### src/rtl/lms_pkg.sv
// Shared types and helpers for the serial LMS core.
// Define LMS_SAT_EN to saturate width reductions instead of wrapping.
package lms_pkg;

    typedef enum logic [2:0] {
        IDLE,
        FILT,
        ERR,
        UPD,
        DONE
    } state_t;

`ifdef LMS_SAT_EN
    localparam bit SAT_EN = 1'b1;
`else
    localparam bit SAT_EN = 1'b0;
`endif

    function automatic int lms_acc_w(input int n, input int w, input int ww);
        return w + ww + $clog2(n);
    endfunction

    // Result is sign-extended to 64 bits; callers keep the low width bits.
    function automatic logic signed [63:0] lms_reduce(
        input logic signed [63:0] v,
        input int                 width
    );
        logic signed [63:0] mx;
        logic signed [63:0] mn;
        logic signed [63:0] r;
        mx = (64'sd1 <<< (width - 1)) - 64'sd1;
        mn = -mx - 64'sd1;
        if (SAT_EN) begin
            if (v > mx) begin
                r = mx;
            end else if (v < mn) begin
                r = mn;
            end else begin
                r = v;
            end
        end else begin
            r = v <<< (64 - width);
            r = r >>> (64 - width);
        end
        return r;
    endfunction

endpackage

### src/rtl/lms_mac.sv
// Shared multiplier, accumulator and width-reduction datapath
// for the serial LMS core (saturation selected by LMS_SAT_EN).
module lms_mac
    import lms_pkg::*;
#(
    parameter int W        = 16,
    parameter int WW       = 16,
    parameter int BW       = 16,
    parameter int AW       = 34,
    parameter int MU_SHIFT = 8
) (
    input  logic                 clk,
    input  logic                 rst,
    input  logic                 clr,
    input  logic                 en,
    input  logic signed [W-1:0]  a,
    input  logic signed [BW-1:0] b,
    input  logic signed [WW-1:0] w_cur,
    input  logic signed [W-1:0]  d,
    output logic signed [W-1:0]  y_new,
    output logic signed [W-1:0]  e_new,
    output logic signed [WW-1:0] w_new
);

    localparam int PW = W + BW;

    logic signed [PW-1:0] prod;
    logic signed [AW-1:0] acc_q;
    logic signed [AW-1:0] acc_d;

    always_comb begin
        prod  = PW'(a) * PW'(b);
        acc_d = acc_q + AW'(prod);
        y_new = W'(lms_reduce(64'(acc_q >>> (WW - 1)), W));
        e_new = W'(lms_reduce(64'(d) - 64'(y_new), W));
        // In UPD the same product is e * x_i.
        w_new = WW'(lms_reduce(
            64'(w_cur) + (64'(prod) >>> (W - 1 + MU_SHIFT)), WW));
    end

    always_ff @(posedge clk) begin
        if (rst || clr) begin
            acc_q <= '0;
        end else if (en) begin
            acc_q <= acc_d;
        end
    end

endmodule

### src/rtl/lms_serial_core.sv
// Serial LMS adaptive FIR: one MAC per cycle for filter and update.
// Define LMS_SAT_EN for saturating reductions (default wraps).
module lms_serial_core
    import lms_pkg::*;
#(
    parameter int N        = 8,
    parameter int W        = 16,
    parameter int WW       = 16,
    parameter int MU_SHIFT = 8
) (
    input  logic            clk,
    input  logic            rst,
    input  logic            start,
    input  logic            upd_en,
    input  logic [W*N-1:0]  x_all,
    input  logic [W-1:0]    d,
    output logic [W-1:0]    y,
    output logic [W-1:0]    e,
    output logic            done,
    output logic            busy,
    output logic [WW*N-1:0] w_all
);

    localparam int IW = (N > 1) ? $clog2(N) : 1;
    localparam int BW = (W > WW) ? W : WW;
    localparam int AW = lms_acc_w(N, W, WW);

    state_t               state_q;
    logic [IW-1:0]        idx_q;
    logic                 upd_q;
    logic                 done_q;
    logic                 busy_q;
    logic signed [W-1:0]  x_q [N];
    logic signed [W-1:0]  d_q;
    logic signed [W-1:0]  y_q;
    logic signed [W-1:0]  e_q;
    logic signed [WW-1:0] w_q [N];

    logic signed [W-1:0]  a_mux;
    logic signed [BW-1:0] b_mux;
    logic signed [W-1:0]  y_new;
    logic signed [W-1:0]  e_new;
    logic signed [WW-1:0] w_new;
    logic                 clr;
    logic                 mac_en;
    logic                 last;

    always_comb begin
        a_mux  = x_q[idx_q];
        b_mux  = (state_q == UPD) ? BW'(e_q) : BW'(w_q[idx_q]);
        clr    = (state_q == IDLE);
        mac_en = (state_q == FILT);
        last   = (idx_q == IW'(N - 1));
    end

    lms_mac #(
        .W       (W),
        .WW      (WW),
        .BW      (BW),
        .AW      (AW),
        .MU_SHIFT(MU_SHIFT)
    ) u_mac (
        .clk  (clk),
        .rst  (rst),
        .clr  (clr),
        .en   (mac_en),
        .a    (a_mux),
        .b    (b_mux),
        .w_cur(w_q[idx_q]),
        .d    (d_q),
        .y_new(y_new),
        .e_new(e_new),
        .w_new(w_new)
    );

    always_ff @(posedge clk) begin
        if (rst) begin
            state_q <= IDLE;
            idx_q   <= '0;
            upd_q   <= 1'b0;
            done_q  <= 1'b0;
            busy_q  <= 1'b0;
            d_q     <= '0;
            y_q     <= '0;
            e_q     <= '0;
            for (int i = 0; i < N; i++) begin
                x_q[i] <= '0;
                w_q[i] <= '0;
            end
        end else begin
            done_q <= 1'b0;
            unique case (state_q)
                IDLE: begin
                    if (start) begin
                        for (int i = 0; i < N; i++) begin
                            x_q[i] <= x_all[W*i +: W];
                        end
                        d_q     <= d;
                        upd_q   <= upd_en;
                        idx_q   <= '0;
                        busy_q  <= 1'b1;
                        state_q <= FILT;
                    end
                end
                FILT: begin
                    idx_q <= last ? '0 : idx_q + IW'(1);
                    if (last) begin
                        state_q <= ERR;
                    end
                end
                ERR: begin
                    y_q <= y_new;
                    e_q <= e_new;
                    if (upd_q) begin
                        state_q <= UPD;
                    end else begin
                        state_q <= DONE;
                        done_q  <= 1'b1;
                    end
                end
                UPD: begin
                    w_q[idx_q] <= w_new;
                    idx_q      <= last ? '0 : idx_q + IW'(1);
                    if (last) begin
                        state_q <= DONE;
                        done_q  <= 1'b1;
                    end
                end
                DONE: begin
                    busy_q  <= 1'b0;
                    state_q <= IDLE;
                end
                default: begin
                    busy_q  <= 1'b0;
                    state_q <= IDLE;
                end
            endcase
        end
    end

    for (genvar gi = 0; gi < N; gi++) begin : g_w
        assign w_all[WW*gi +: WW] = w_q[gi];
    end

    assign y    = y_q;
    assign e    = e_q;
    assign done = done_q;
    assign busy = busy_q;

endmodule

### config.mk
export PLATFORM = asap7
export DESIGN_NAME = lms_serial_core
export DESIGN_NICKNAME = d
export VERILOG_FILES = /design/src/rtl/lms_pkg.sv /design/src/rtl/lms_mac.sv /design/src/rtl/lms_serial_core.sv
export SDC_FILE = /design/constraint.sdc
export NUM_CORES = 1
export LEC_CHECK = 0
export ABC_AREA = 1
export BUFFER_PORTS_ARGS = -buffer_cell BUFx2_ASAP7_75t_R
export CORE_UTILIZATION = 45
export CORNER = TC
export CTS_BUF_LIST = BUFx8_ASAP7_75t_R
export CTS_CLUSTER_DIAMETER = 25
export DETAILED_ROUTE_END_ITERATION = 10
export HOLD_SLACK_MARGIN = 12.0
export PLACE_DENSITY = 0.65
export SYNTH_ARGS = -nofsm -noshare
export SYNTH_HDL_FRONTEND = slang
export SYNTH_SLANG_ARGS = --single-unit
export TNS_END_PERCENT = 5
### constraint.sdc
# times in ps, capacitances in fF
create_clock -name clk -period 1770 [get_ports clk]
set_clock_uncertainty 20 [all_clocks]
set_input_delay 177 -clock clk [delete_from_list [all_inputs] [get_ports clk]]
set_output_delay 177 -clock clk [all_outputs]
set_load 2 [all_outputs]
# Word level (Yosys, flattened, before mapping)
# Memories as Yosys holds them, arrays and structs flattened. A register that Yosys moved wholly into a read port is not among the register bits.
# Cells that the tools add are included.
# word_totals
reg_bits	92
latch_bits	0
ramBits	256
rom_bits	0
input_bits	148
elab_cells	80
mem_count	2
# memory_table
memory	depth	width	rd	rd_clocked_by_memory_dff	write_ports	line_no	text
w_q	8	16	9	1	8	lms_serial_core.sv:37	logic signed [WW-1:0] w_q [N];
x_q	8	16	1	1	8	lms_serial_core.sv:33	logic signed [W-1:0] x_q [N];
# classes
n_addsub	4
multipliers	1
div_mod_pow	0
magnitude_cmp	0
n_eq_ne	7
shift	0
n_mux	38
bitwise_logic	9
reduce_logical	10
# op_table
op	n
$mux 16	10
$add 35x32->35	1
$mux 3	11
$mul 16x16->32	1
$add 16x9->16	1
$reduce_or 16->1	1
$sub 16x16->16	1
$mux 1	13
$pmux 3 s4	1
$or 1x1->1	8
$eq 3x2->1 const B	2
$pmux 3 s2	1
$reduce_and 2->1	3
$ne 2x2->1 const B	2
$pmux 1 s2	2
$add 3x1->3 const B	1
$eq 3x1->1 const B	1
$eq 3x3->1 const B	1
$logic_not 3->1	1
$reduce_and 3->1	1
$reduce_or 3->1	1
$ne 2x1->1 const B	1
$reduce_bool 2->1	1
$reduce_or 2->1	1
2 further kinds	2

# Logic depth before layout (Yosys ltp)
# Gate-level depths: netlist of run 1.
# depth
word_depth	6
ltp_mapped	51
mapped_depth_nobuf	45

# Modules after synthesis
# Synthesis of run 1 repeated with hierarchy kept, for this count alone.
# unflattened
cells_unflattened	3903
area_unflattened_um2	448.452
# modules_own_cells
mod	instances	cells_each	area_each_um2	seq_area_each_um2
lms_serial_core	1	1775	225.086	92.146
lms_mac	1	2128	223.366	9.040

# Least setup slack after synthesis of run 1
# OpenSTA, ideal clock, no wires.
# synth_path
path_type	register -> register
startpoint	register with a tool-made name
endpoint	memory w_q[3][13]
setup_ps	20.6
t_arrival_ps	1422.2
required_time_ps	1729.4
setup_slack_ps	307.2
stages_incl_launch_ff	50
path_buffers	10
synth_period_minus_slack_ps	1462.8
cell_sequence	DFFHQNx1 -> BUFx6f -> BUFx6f -> BUFx2 -> BUFx2 -> BUFx2 -> BUFx2 -> BUFx2 -> BUFx2 -> BUFx2 -> AO21x1 -> AO21x1 -> AO21x1 -> OA21x2 -> BUFx2 -> NOR2x1 -> FAx1 -> INVx1 -> [14 not listed] -> NAND3x1 -> NAND2x1 -> AND4x1 -> AOI211x1 -> XOR2x2 -> NOR2x1 -> FAx1 -> INVx1 -> FAx1 -> INVx1 -> AO21x1 -> AND2x2 -> NAND2x1 -> NOR2x1 -> AND2x4 -> NOR3x1 -> OAI21x1 -> NAND2x1
# synth_lines
item	line_no
end: declaration	lms_serial_core.sv:37

==> impl_metrics.py, run 1 <==
metrics = {
    "place": {
        "pre_cts_slack_ps": 227,
        "placed_cells": 4035,
        "dp.final_hpwl_mm": 8.12,
        "port-buffer-count": 309,
        "place.gp.congestion": 0.605,
    },
    "die": {
        "initial_utilization_pct": 45.2,
        "die_area_mm2": 0.00104,
        "fp.dieH_um": 32.3,
        "die_w_um": 32.3,
        "coreArea_um2": 916,
        "num_rows": 112,
        "io_pins": 310,
    },
    "final_layout": {
        "area_growth_pct": 7.55,
        "layout-drive-gt1-share_pct": 24.4,
        "layout.cells.non_filler": 4110,
        "num-fill-cells": 4959,
        "n_antenna_cell": 0,
        "nets": 4195,
    },
    "drt": {
        "wire_per_inst_um": 2.53,
        "drcViolationCount": 0,
        "vias": 30300,
        "drtPass1Iterations": 4,
        "wirelength_mm": 10.4,
        "avgViaCountPerCell": 7.37,
        "ant_nets": 0,
        "drt-initial-drc-count": 595,
    },
    "setup_path": {
        "cp.required_ps": 1824,
        "critPathSlowestCell": "NOR2x1",
        "critPathKind": "register to register",
        "max_stage_delay_ps": 80,
        "cp.arrival_ps": 1625,
        "critPathCaptureType": "register",
        "crit_path_start_kind": "register",
        "rr_worst_depth": 40,
        "r2r-end": "w_q[5][13]",
        "r2r_slack_ps": 199,
        "crit_buf_inv": 10,
        "cp_max_fo": 77,
        "crit_family": "simple AND/OR/NAND/NOR gates",
    },
    "power": {
        "clockPowerShare_pct": 8.9,
        "power_leakage_uw": 0.410,
        "p_switching_uw": 1090,
        "switching_share_pct": 51.1,
        "p_per_area_mw_per_mm2": 4800,
        "pwr-share-seq_pct": 15.3,
        "vdd_drop_max_mv": 1.66,
        "combPwrFrac_pct": 75.7,
        "design_power_total_uw": 2130,
        "cellInternalPower_uw": 1040,
    },
    "clock_network": {
        "numCtsBuffers": 42,
        "cts_sinks": 347,
        "holdBufCountCts": 0,
        "path_clk_slew_ps": 16,
        "clk_latency_ps": 91,
        "cts_resized": 0,
        "cts_tree": "built",
        "htree_levels": 2,
        "cts_buffer_depth": 3,
        "root_buffer": "BUFx8",
        "cts_setup_buffers": 0,
    },
    "timing": {
        "hold_viol_final": 0,
        "setup_viol": 0,
        "finalCritPeriodShare_pct": 88.7,
        "slew_headroom_pct": 11.6,
        "fin_ws_ps": 199,
        "clock.fmax_mhz": 637,
        "period_needed_ps": 1571,
        "tightest_slew_ps": 283,
        "final.setup.tns_ps": 0,
        "drv_slew": 0,
        "rsz0062_at_grt": "false",
    },
    "hold_path": {
        "hold_path_class": "register to register",
        "min-delay-start": "y[0]",
        "holdPathEnd": "y[0]",
        "hold_depth": 1,
    },
    "yosys": {
        "yosys_warnings": 1,
        "synthTopCellsByArea": "DFFHQNx1 24%, FAx1 12%, INVx1 9.0%",
        "ys.flop_type": "DFFHQNx1",
        "ys_types": 41,
        "yosys.area.top_type": "DFFHQNx1",
        "synth_async_sr_flop_share_pct": 0,
        "netlist_area_um2": 414,
        "syn_nets": 3989,
        "syn_inst": 3594,
        "ys_seq_area_share_pct": 24.5,
        "ys_seq_elements": 347,
        "yosysTopAreaCellShare_pct": 24.5,
        "synth.avg_cell_area_um2": 0.115,
    },
    "global_route": {
        "grt_max_degree": 146,
        "grtUsageTotal_pct": 11.9,
        "grt_pass1_vias": 27400,
        "grt_overflow": 0,
        "grt_pass1_wl_mm": 15.6,
    },
    "run": {
        "drv_cap": 0,
    },
    "run_status": {
        "status": "finished clean",
    },
}
==> layout by cell type (no fill, tap or decap), drive strengths merged, types with 16 or more instances in the layout <==
cell and count:
AO32 16, BUF 374, XOR2 161, AO21 325, AO22 208, AND3 34, OA21 135, OAI22 25
NOR2 340, DFFHQN 347, XNOR2 31, NAND2 206, AOI21 122, OAI21 110, FA 247, NAND3 18
AND2 173, OR3 25, INV 881
==> final cells by class <==
cell class	instances	area, um^2	area share, %
multi-input combinational	2224	262	58.8
sequential	347	101	22.7
inverter	861	37.9	8.52
timing repair buffer	324	24.9	5.59
clock buffer	50	8.75	1.97
tap	281	8.19	1.84
clock inverter	23	2.20	0.495
==> layer usage <==
| layer | vias up | GRT usage (%) | wire length (um) |
|---|---|---|---|
| M7 | - | 0 | 0 |
| M5 | 4 | 1.83 | 244 |
| M3 | 1937 | 23.2 | 4850 |
| M6 | 0 | 0.0297 | 2 |
| M1 | 11100 | - | - |
| M4 | 239 | 4.68 | 1310 |
| M2 | 17000 | 28.4 | 3990 |
==> synth_stat cells, types with 5 or more instances <==
library cell,instances
AOI21x1,122
INVx1,850
NOR3x1,5
NAND2x2,8
AOI22x1,5
DFFHQNx1,347
NAND3x1,18
OR3x1,25
AND3x1,34
XNOR2x2,30
BUFx6f,9
OAI22x1,25
AO21x1,325
XOR2x2,161
AO32x1,16
OA211x2,10
BUFx2,142
OA21x2,135
AND2x2,172
AO221x1,10
BUFx3,8
NOR2x2,8
INVx2,7
OAI21x1,110
FAx1,247
AO22x1,208
NOR2x1,332
NAND2x1,198
==> power by group through the flow <==
stage | registers (uW) | logic [uW] | clock network [uW]
after detailed placement | 335 | 1600 | 0
after global placement | 335 | 1600 | 0
after CTS | 327 | 1610 | 192
after global routing | 329 | 1690 | 200
final | 327 | 1620 | 191
after floorplan | 331 | 1430 | 0
==> logic make-up after synthesis <==
logic type	share of synthesized area (%)
and+or+nand+nor	17.7
xor gates and xnor gates	7.45
buffers and inverters	12.3
adders and majority gates	12.3
AOI/OAI and AO/OA	25.8
DFF	24.5
==> how the worst max path moves through the flow <==
stage | start | cells past startpoint | slack (ps) | end
2_1_floorplan | register | 49 | 307 | w_q[3][13]
3_3_place_gp | register | 36 | 236 | w_q[4][13]
3_5_place_dp | register | 36 | 227 | w_q[5][13]
4_1_cts | register | 36 | 227 | w_q[4][13]
5_1_grt | register | 40 | 123 | w_q[5][13]
6_report | register | 40 | 199 | w_q[5][13]
==> metrics by stage <==
| step | utilization, % | hold WS [ps] | instance area (um^2) |
|---|---|---|---|
| after floorplan | - | 31.4 | 414 |
| after global placement | 47.3 | 32.9 | 433 |
| after detailed placement | 47.3 | 33.2 | 433 |
| after CTS | 48.5 | 34.1 | 444 |
| after global routing | 48.6 | 34.6 | 445 |
| final | 48.6 | 33.7 | 445 |
==> registers in the layout (all words and copies together), names as in the netlist, named ones only <==
signal	count
w_q	128
x_q	128
u_mac.acc_q	31
d_q	16
e	16
y	16
idx_q	3
state_q	3
busy	1
done	1
upd_q	1
==> worst reg2reg max path, delay by kind of cell (launching register included) <==
kind | cells | stage delay, ps
AND/OR/NAND/NOR | 11 | 426
AO/OA/AOI/OAI | 12 | 362
adder cells (fa/ha/maj) | 6 | 343
buffers and inverters | 10 | 283
flip-flops | 1 | 75
XOR/XNOR | 1 | 45
No activity file was read; power rests on OpenSTA's default activity.
==> inputs of run 2 (changes only) <==
Settings changed: ABC_AREA 1 to not set, CORE_MARGIN set to 2.5, GPL_TIMING_DRIVEN set to 0.
==> run 2 against run 1 <==
Sequential power shrank 23%. Sequential share of layout area shrank 1.1 points. Via count grew 7.9%. Clock power grew 3%. Clock-buffer cell count grew 4. Critical path type unchanged. Largest power group unchanged.
==> impl_metrics.py, run 2 <==
metrics = {
    "run_status": {
        "status": "finished clean",
    },
    "setup_path": {
        "crit_family": "buffers and inverters",
        "critPathSlowestCell": "DFFHQNx1",
        "cp_max_fo": 19,
        "critPathKind": "register to register",
        "cp.required_ps": 1827,
        "max_stage_delay_ps": 67,
        "crit_path_start_kind": "register",
        "critPathCaptureType": "register",
        "crit_buf_inv": 17,
        "cp.arrival_ps": 1774,
    },
    "timing": {
        "setup_viol": 0,
        "drv_slew": 0,
        "slew_headroom_pct": 43.5,
        "rsz0062_at_grt": "false",
        "finalCritPeriodShare_pct": 97.0,
        "clock.fmax_mhz": 582,
        "period_needed_ps": 1717,
        "tightest_slew_ps": 181,
        "fin_ws_ps": 52.9,
        "hold_viol_final": 0,
    },
    "place": {
        "placed_cells": 4162,
        "port-buffer-count": 309,
        "postPlaceCellArea_um2": 455,
        "pre_cts_slack_ps": -256,
        "place.gp.congestion": 0.610,
        "dp.final_hpwl_mm": 9.70,
    },
    "power": {
        "design_power_total_uw": 1360,
        "power_leakage_uw": 0.447,
        "vdd_drop_max_mv": 1.67,
        "p_per_area_mw_per_mm2": 2900,
    },
    "final_layout": {
        "utilization_pct": 50.6,
        "nets": 4336,
        "layout_commonest_cell": "INVx1",
        "layout.cells.non_filler": 4255,
        "final_cell_mix": "736 x INVx1, 493 x BUFx2, 347 x DFFHQNx1",
        "area_growth_pct": 10.3,
        "layout-drive-gt1-share_pct": 39.2,
        "reg.largest.list": "w_q x128, x_q x128, u_mac.acc_q x31",
        "finalInstanceArea_um2": 468,
        "n_antenna_cell": 0,
    },
    "drt": {
        "drt-initial-drc-count": 764,
        "vias": 32700,
        "wire_per_inst_um": 2.81,
        "drtPass1Iterations": 4,
        "wirelength_mm": 12.0,
        "avgViaCountPerCell": 7.67,
        "drcViolationCount": 0,
        "ant_nets": 0,
    },
    "die": {
        "die_w_um": 35.7,
        "coreArea_um2": 926,
        "io_pins": 310,
        "fp.dieH_um": 35.7,
        "die_area_mm2": 0.00127,
        "num_rows": 112,
        "initial_utilization_pct": 45.8,
    },
    "global_route": {
        "use_m2_pct": 25.1,
        "m4_usage_pct": 4.67,
        "grt_pass1_wl_mm": 17.4,
        "grt_pass1_vias": 29400,
        "grt_overflow": 0,
        "grtUsagem3_pct": 21.3,
        "grtUsageTotal_pct": 11.0,
        "grt_max_degree": 20,
        "busiest_layer": "M2",
    },
    "yosys": {
        "yosysMostFrequentCell": "INVx1",
        "netlist_area_um2": 424,
        "ys_types": 48,
        "yosys.area.top_type": "DFFHQNx1",
        "yosys_warnings": 1,
        "yosysTopAreaCellShare_pct": 23.8,
        "ys_seq_elements": 347,
        "synthTopCellsByArea": "DFFHQNx1 24%, FAx1 12%, INVx1 7.5%",
        "synth_async_sr_flop_share_pct": 0,
        "ys.flop_type": "DFFHQNx1",
        "synth.avg_cell_area_um2": 0.119,
        "ys_top_cells_by_count": "725 x INVx1, 347 x DFFHQNx1, 278 x NAND2x1, 262 x AND2x2, 247 x FAx1",
        "syn_inst": 3572,
        "ys_seq_area_share_pct": 23.8,
        "syn_nets": 3967,
    },
    "clock_network": {
        "htree_levels": 2,
        "clk_latency_ps": 90,
        "root_buffer": "BUFx8",
        "cts_tree": "built",
        "cts_buffer_depth": 3,
        "path_clk_slew_ps": 16,
        "cts_sinks": 347,
        "numCtsBuffers": 45,
    },
    "hold_path": {
        "hold_path_class": "register to register",
    },
    "run": {
        "drv_cap": 0,
    },
}
## run 2: cell count changes in the layout (fill, tap and decap cells not counted), moves of 60 or more
cell,before,now
NAND2x1,198,277
INVx1,860,736
AO21x1,325,140
OA211x2,10,187
MAJx2,3,63
NOR2x1,332,98
AOI21x1,122,26
BUFx2,309,493
OR3x1,25,135
AND2x2,172,262
XOR2x2,161,64
XNOR2x2,30,141
## run 2: area by class of cell
cell class | instances | area [um^2]
Timing Repair Buffer | 327 | 24.2
Fill cell | 5169 | 458
Buffer | 213 | 17.0
Tap cell | 281 | 8.19
Multi-Input combinational cell | 2280 | 275
Clock buffer | 54 | 9.45
Sequential cell | 347 | 101
Inverter | 727 | 31.9
Clock inverter | 26 | 1.66
## run 2: worst paths after layout
check,from,to,slack (ps),cells past startpoint
setup / recovery,register,w_q[2][13],53,46
hold / removal,w_q[7][1],w_q[7][1],33,1
setup reg to reg,register,w_q[2][13],53,46
hold reg to reg,w_q[7][1],w_q[7][1],33,1
## run 2: logic make-up after synthesis
kind of cell               Yosys count  share of synthesized area, %
AOI/OAI and AO/OA                  801                          22.8
xor gates and xnor gates           208                          7.87
adders and majority gates          310                          13.8
buffers and inverters              945                          11.4
DFF                                347                          23.8
and+or+nand+nor                    961                          20.2
## run 2: stage by stage
| step | TNS, ps | hold WS (ps) |
|---|---|---|
| CTS | 0 | 33.0 |
| floorplan | 0 | 31.1 |
| global route | 0 | 35.1 |
| detailed placement | -12632 | 32.6 |
| global placement | -13069 | 32.5 |
| finish | 0 | 32.8 |
## run 2: routing by layer
layer	routed length [um]	share of wire, %
M7	0	0
M6	0	0
M5	441	3.7
M4	1650	14
M3	5540	46
M2	4340	36
## run 2: report_power, final
group	switching, uW	leakage [uW]	internal, uW
combinational	513	0.356	395
sequential	5.76	0.0767	245
clock	89.6	0.0141	106
## run 2: what timing repair did
action | 4_1_cts | 5_1_grt
pin swaps | 15 | 11
setup buffers | 15 | 3
hold buffers | 0 | 0
gates resized for setup | 16 | 19
setup endpoints to repair | 103 | 32
hold endpoints to repair | 0 | 0
==> inputs of run 3 (changes only) <==
Settings changed: ABC_AREA set to 1, ABC_CLOCK_PERIOD_IN_PS set to 1770.
==> run 3 against run 2 <==
Sequential share of layout area is 0.65 points higher. Wire length decreased by 0.83%. Final cell count about the same. Flip-flop and latch count stayed put. Clock-buffer cell count decreased by 5. Critical path depth grew 4. Hold slack improved by 2.5 ps. Power rose by 62%. Clock power is 7% lower. Combinational power up 85%. Critical path type unchanged. Largest power group unchanged.
==> impl_metrics.py, run 3 (same netlist as run 1, synthesis figures left out) <==
metrics = {
    "place": {
        "placed_cells": 4181,
        "postPlaceCellArea_um2": 444,
        "dp.final_hpwl_mm": 9.90,
        "place.gp.congestion": 0.622,
        "port-buffer-count": 309,
    },
    "timing": {
        "period_needed_ps": 1696,
        "drv_slew": 0,
        "setup_viol": 0,
        "slew_headroom_pct": 39.0,
        "hold_viol_final": 0,
        "final.setup.tns_ps": 0,
        "rsz0062_at_grt": "false",
        "finalCritPeriodShare_pct": 95.8,
        "clock.fmax_mhz": 590,
        "tightest_slew_ps": 195,
    },
    "drt": {
        "wire_per_inst_um": 2.79,
        "drtPass1Iterations": 4,
        "drcViolationCount": 0,
        "wl_m3_mm": 5.71,
        "maxUsedRoutingLayer": "M6",
        "wl_m4_mm": 1.60,
        "wirelength_mm": 11.9,
        "avgViaCountPerCell": 7.29,
        "wirelength_m2_mm": 4.20,
        "drt-initial-drc-count": 624,
        "vias": 31000,
        "ant_nets": 0,
    },
    "hold_path": {
        "hold_path_class": "register to register",
    },
    "clock_network": {
        "path_clk_slew_ps": 15,
        "numCtsBuffers": 42,
        "htree_levels": 2,
        "holdBufCountCts": 0,
        "cts_sinks": 347,
        "cts_buffer_depth": 3,
        "root_buffer": "BUFx8",
        "clk_latency_ps": 89,
        "cts_tree": "built",
    },
    "final_layout": {
        "nets": 4344,
        "utilization_pct": 50.1,
        "finalInstanceArea_um2": 454,
        "layout_commonest_cell": "INVx1",
        "reg.largest.list": "w_q x128, x_q x128, u_mac.acc_q x31",
        "n_antenna_cell": 0,
        "layout-drive-gt1-share_pct": 27.0,
        "final_cell_mix": "864 x INVx1, 451 x BUFx2, 347 x DFFHQNx1",
        "layout.cells.non_filler": 4251,
        "area_growth_pct": 9.83,
    },
    "power": {
        "p_per_area_mw_per_mm2": 4820,
        "power_leakage_uw": 0.424,
        "design_power_total_uw": 2190,
        "vdd_drop_max_mv": 1.95,
    },
    "setup_path": {
        "crit_path_start_kind": "register",
        "critPathCaptureType": "register",
        "cp.arrival_ps": 1749,
        "cp_max_fo": 10,
        "crit_buf_inv": 19,
        "cp.required_ps": 1823,
        "max_stage_delay_ps": 70,
        "critPathKind": "register to register",
        "crit_family": "buffers and inverters",
        "critPathSlowestCell": "DFFHQNx1",
    },
    "die": {
        "fp.dieH_um": 35.3,
        "die_w_um": 35.3,
        "die_area_mm2": 0.00125,
        "io_pins": 310,
        "num_rows": 111,
        "initial_utilization_pct": 45.7,
        "coreArea_um2": 906,
    },
    "global_route": {
        "grt_max_degree": 12,
        "grt_pass1_vias": 28300,
        "grtUsageTotal_pct": 11.3,
        "grt_overflow": 0,
        "grt_pass1_wl_mm": 17.2,
    },
    "run": {
        "drv_cap": 0,
    },
    "run_status": {
        "status": "finished clean",
    },
}
run 3: power breakdown:
group | internal (uW) | switching (uW)
Sequential | 303 | 24.5
Combinational | 668 | 1010
Clock | 96.3 | 86.9
Total | 1070 | 1120
run 3: layer usage:
layer | global-route usage, % | up-vias
M7 | 0 | -
M6 | 0 | 0
M5 | 1.79 | 10
M4 | 4.97 | 283
M3 | 23.2 | 1965
M2 | 24.8 | 17400
M1 | - | 11400
run 3: path summary, 6_finish.rpt:
path,start,to,slack (ps),depth (start not counted)
worst max-delay path,register,w_q[3][13],74,50
worst min-delay path,y[0],y[0],35,1
worst min register to register,y[0],y[0],35,1
worst max register to register,register,w_q[3][13],74,50
run 3: timing repair:
action                                  4_1_cts  5_1_grt
endpoints found under the hold margin         0        0
setup buffers                                 0        2
endpoints found under the setup margin        0        8
gates resized for setup                       0        0
run 3: area by class of cell:
| type | instances | area, um^2 |
|---|---|---|
| Fill cell | 5152 | 452 |
| Multi-Input combinational cell | 2224 | 262 |
| Sequential cell | 347 | 101 |
| Inverter | 861 | 37.9 |
| Timing Repair Buffer | 311 | 22.7 |
| Buffer | 162 | 12.9 |
| Clock buffer | 49 | 8.57 |
| Tap cell | 278 | 8.11 |
| Clock inverter | 19 | 1.30 |
run 3: metrics by stage:
stage / setup slack, ps / hold WS (ps)
global route: 9.43 / 36.6
global placement: 76.3 / 33.4
finish: 73.9 / 35.3
detailed placement: 76.9 / 33.8
floorplan: 307 / 31.4
CTS: 77.1 / 34.6
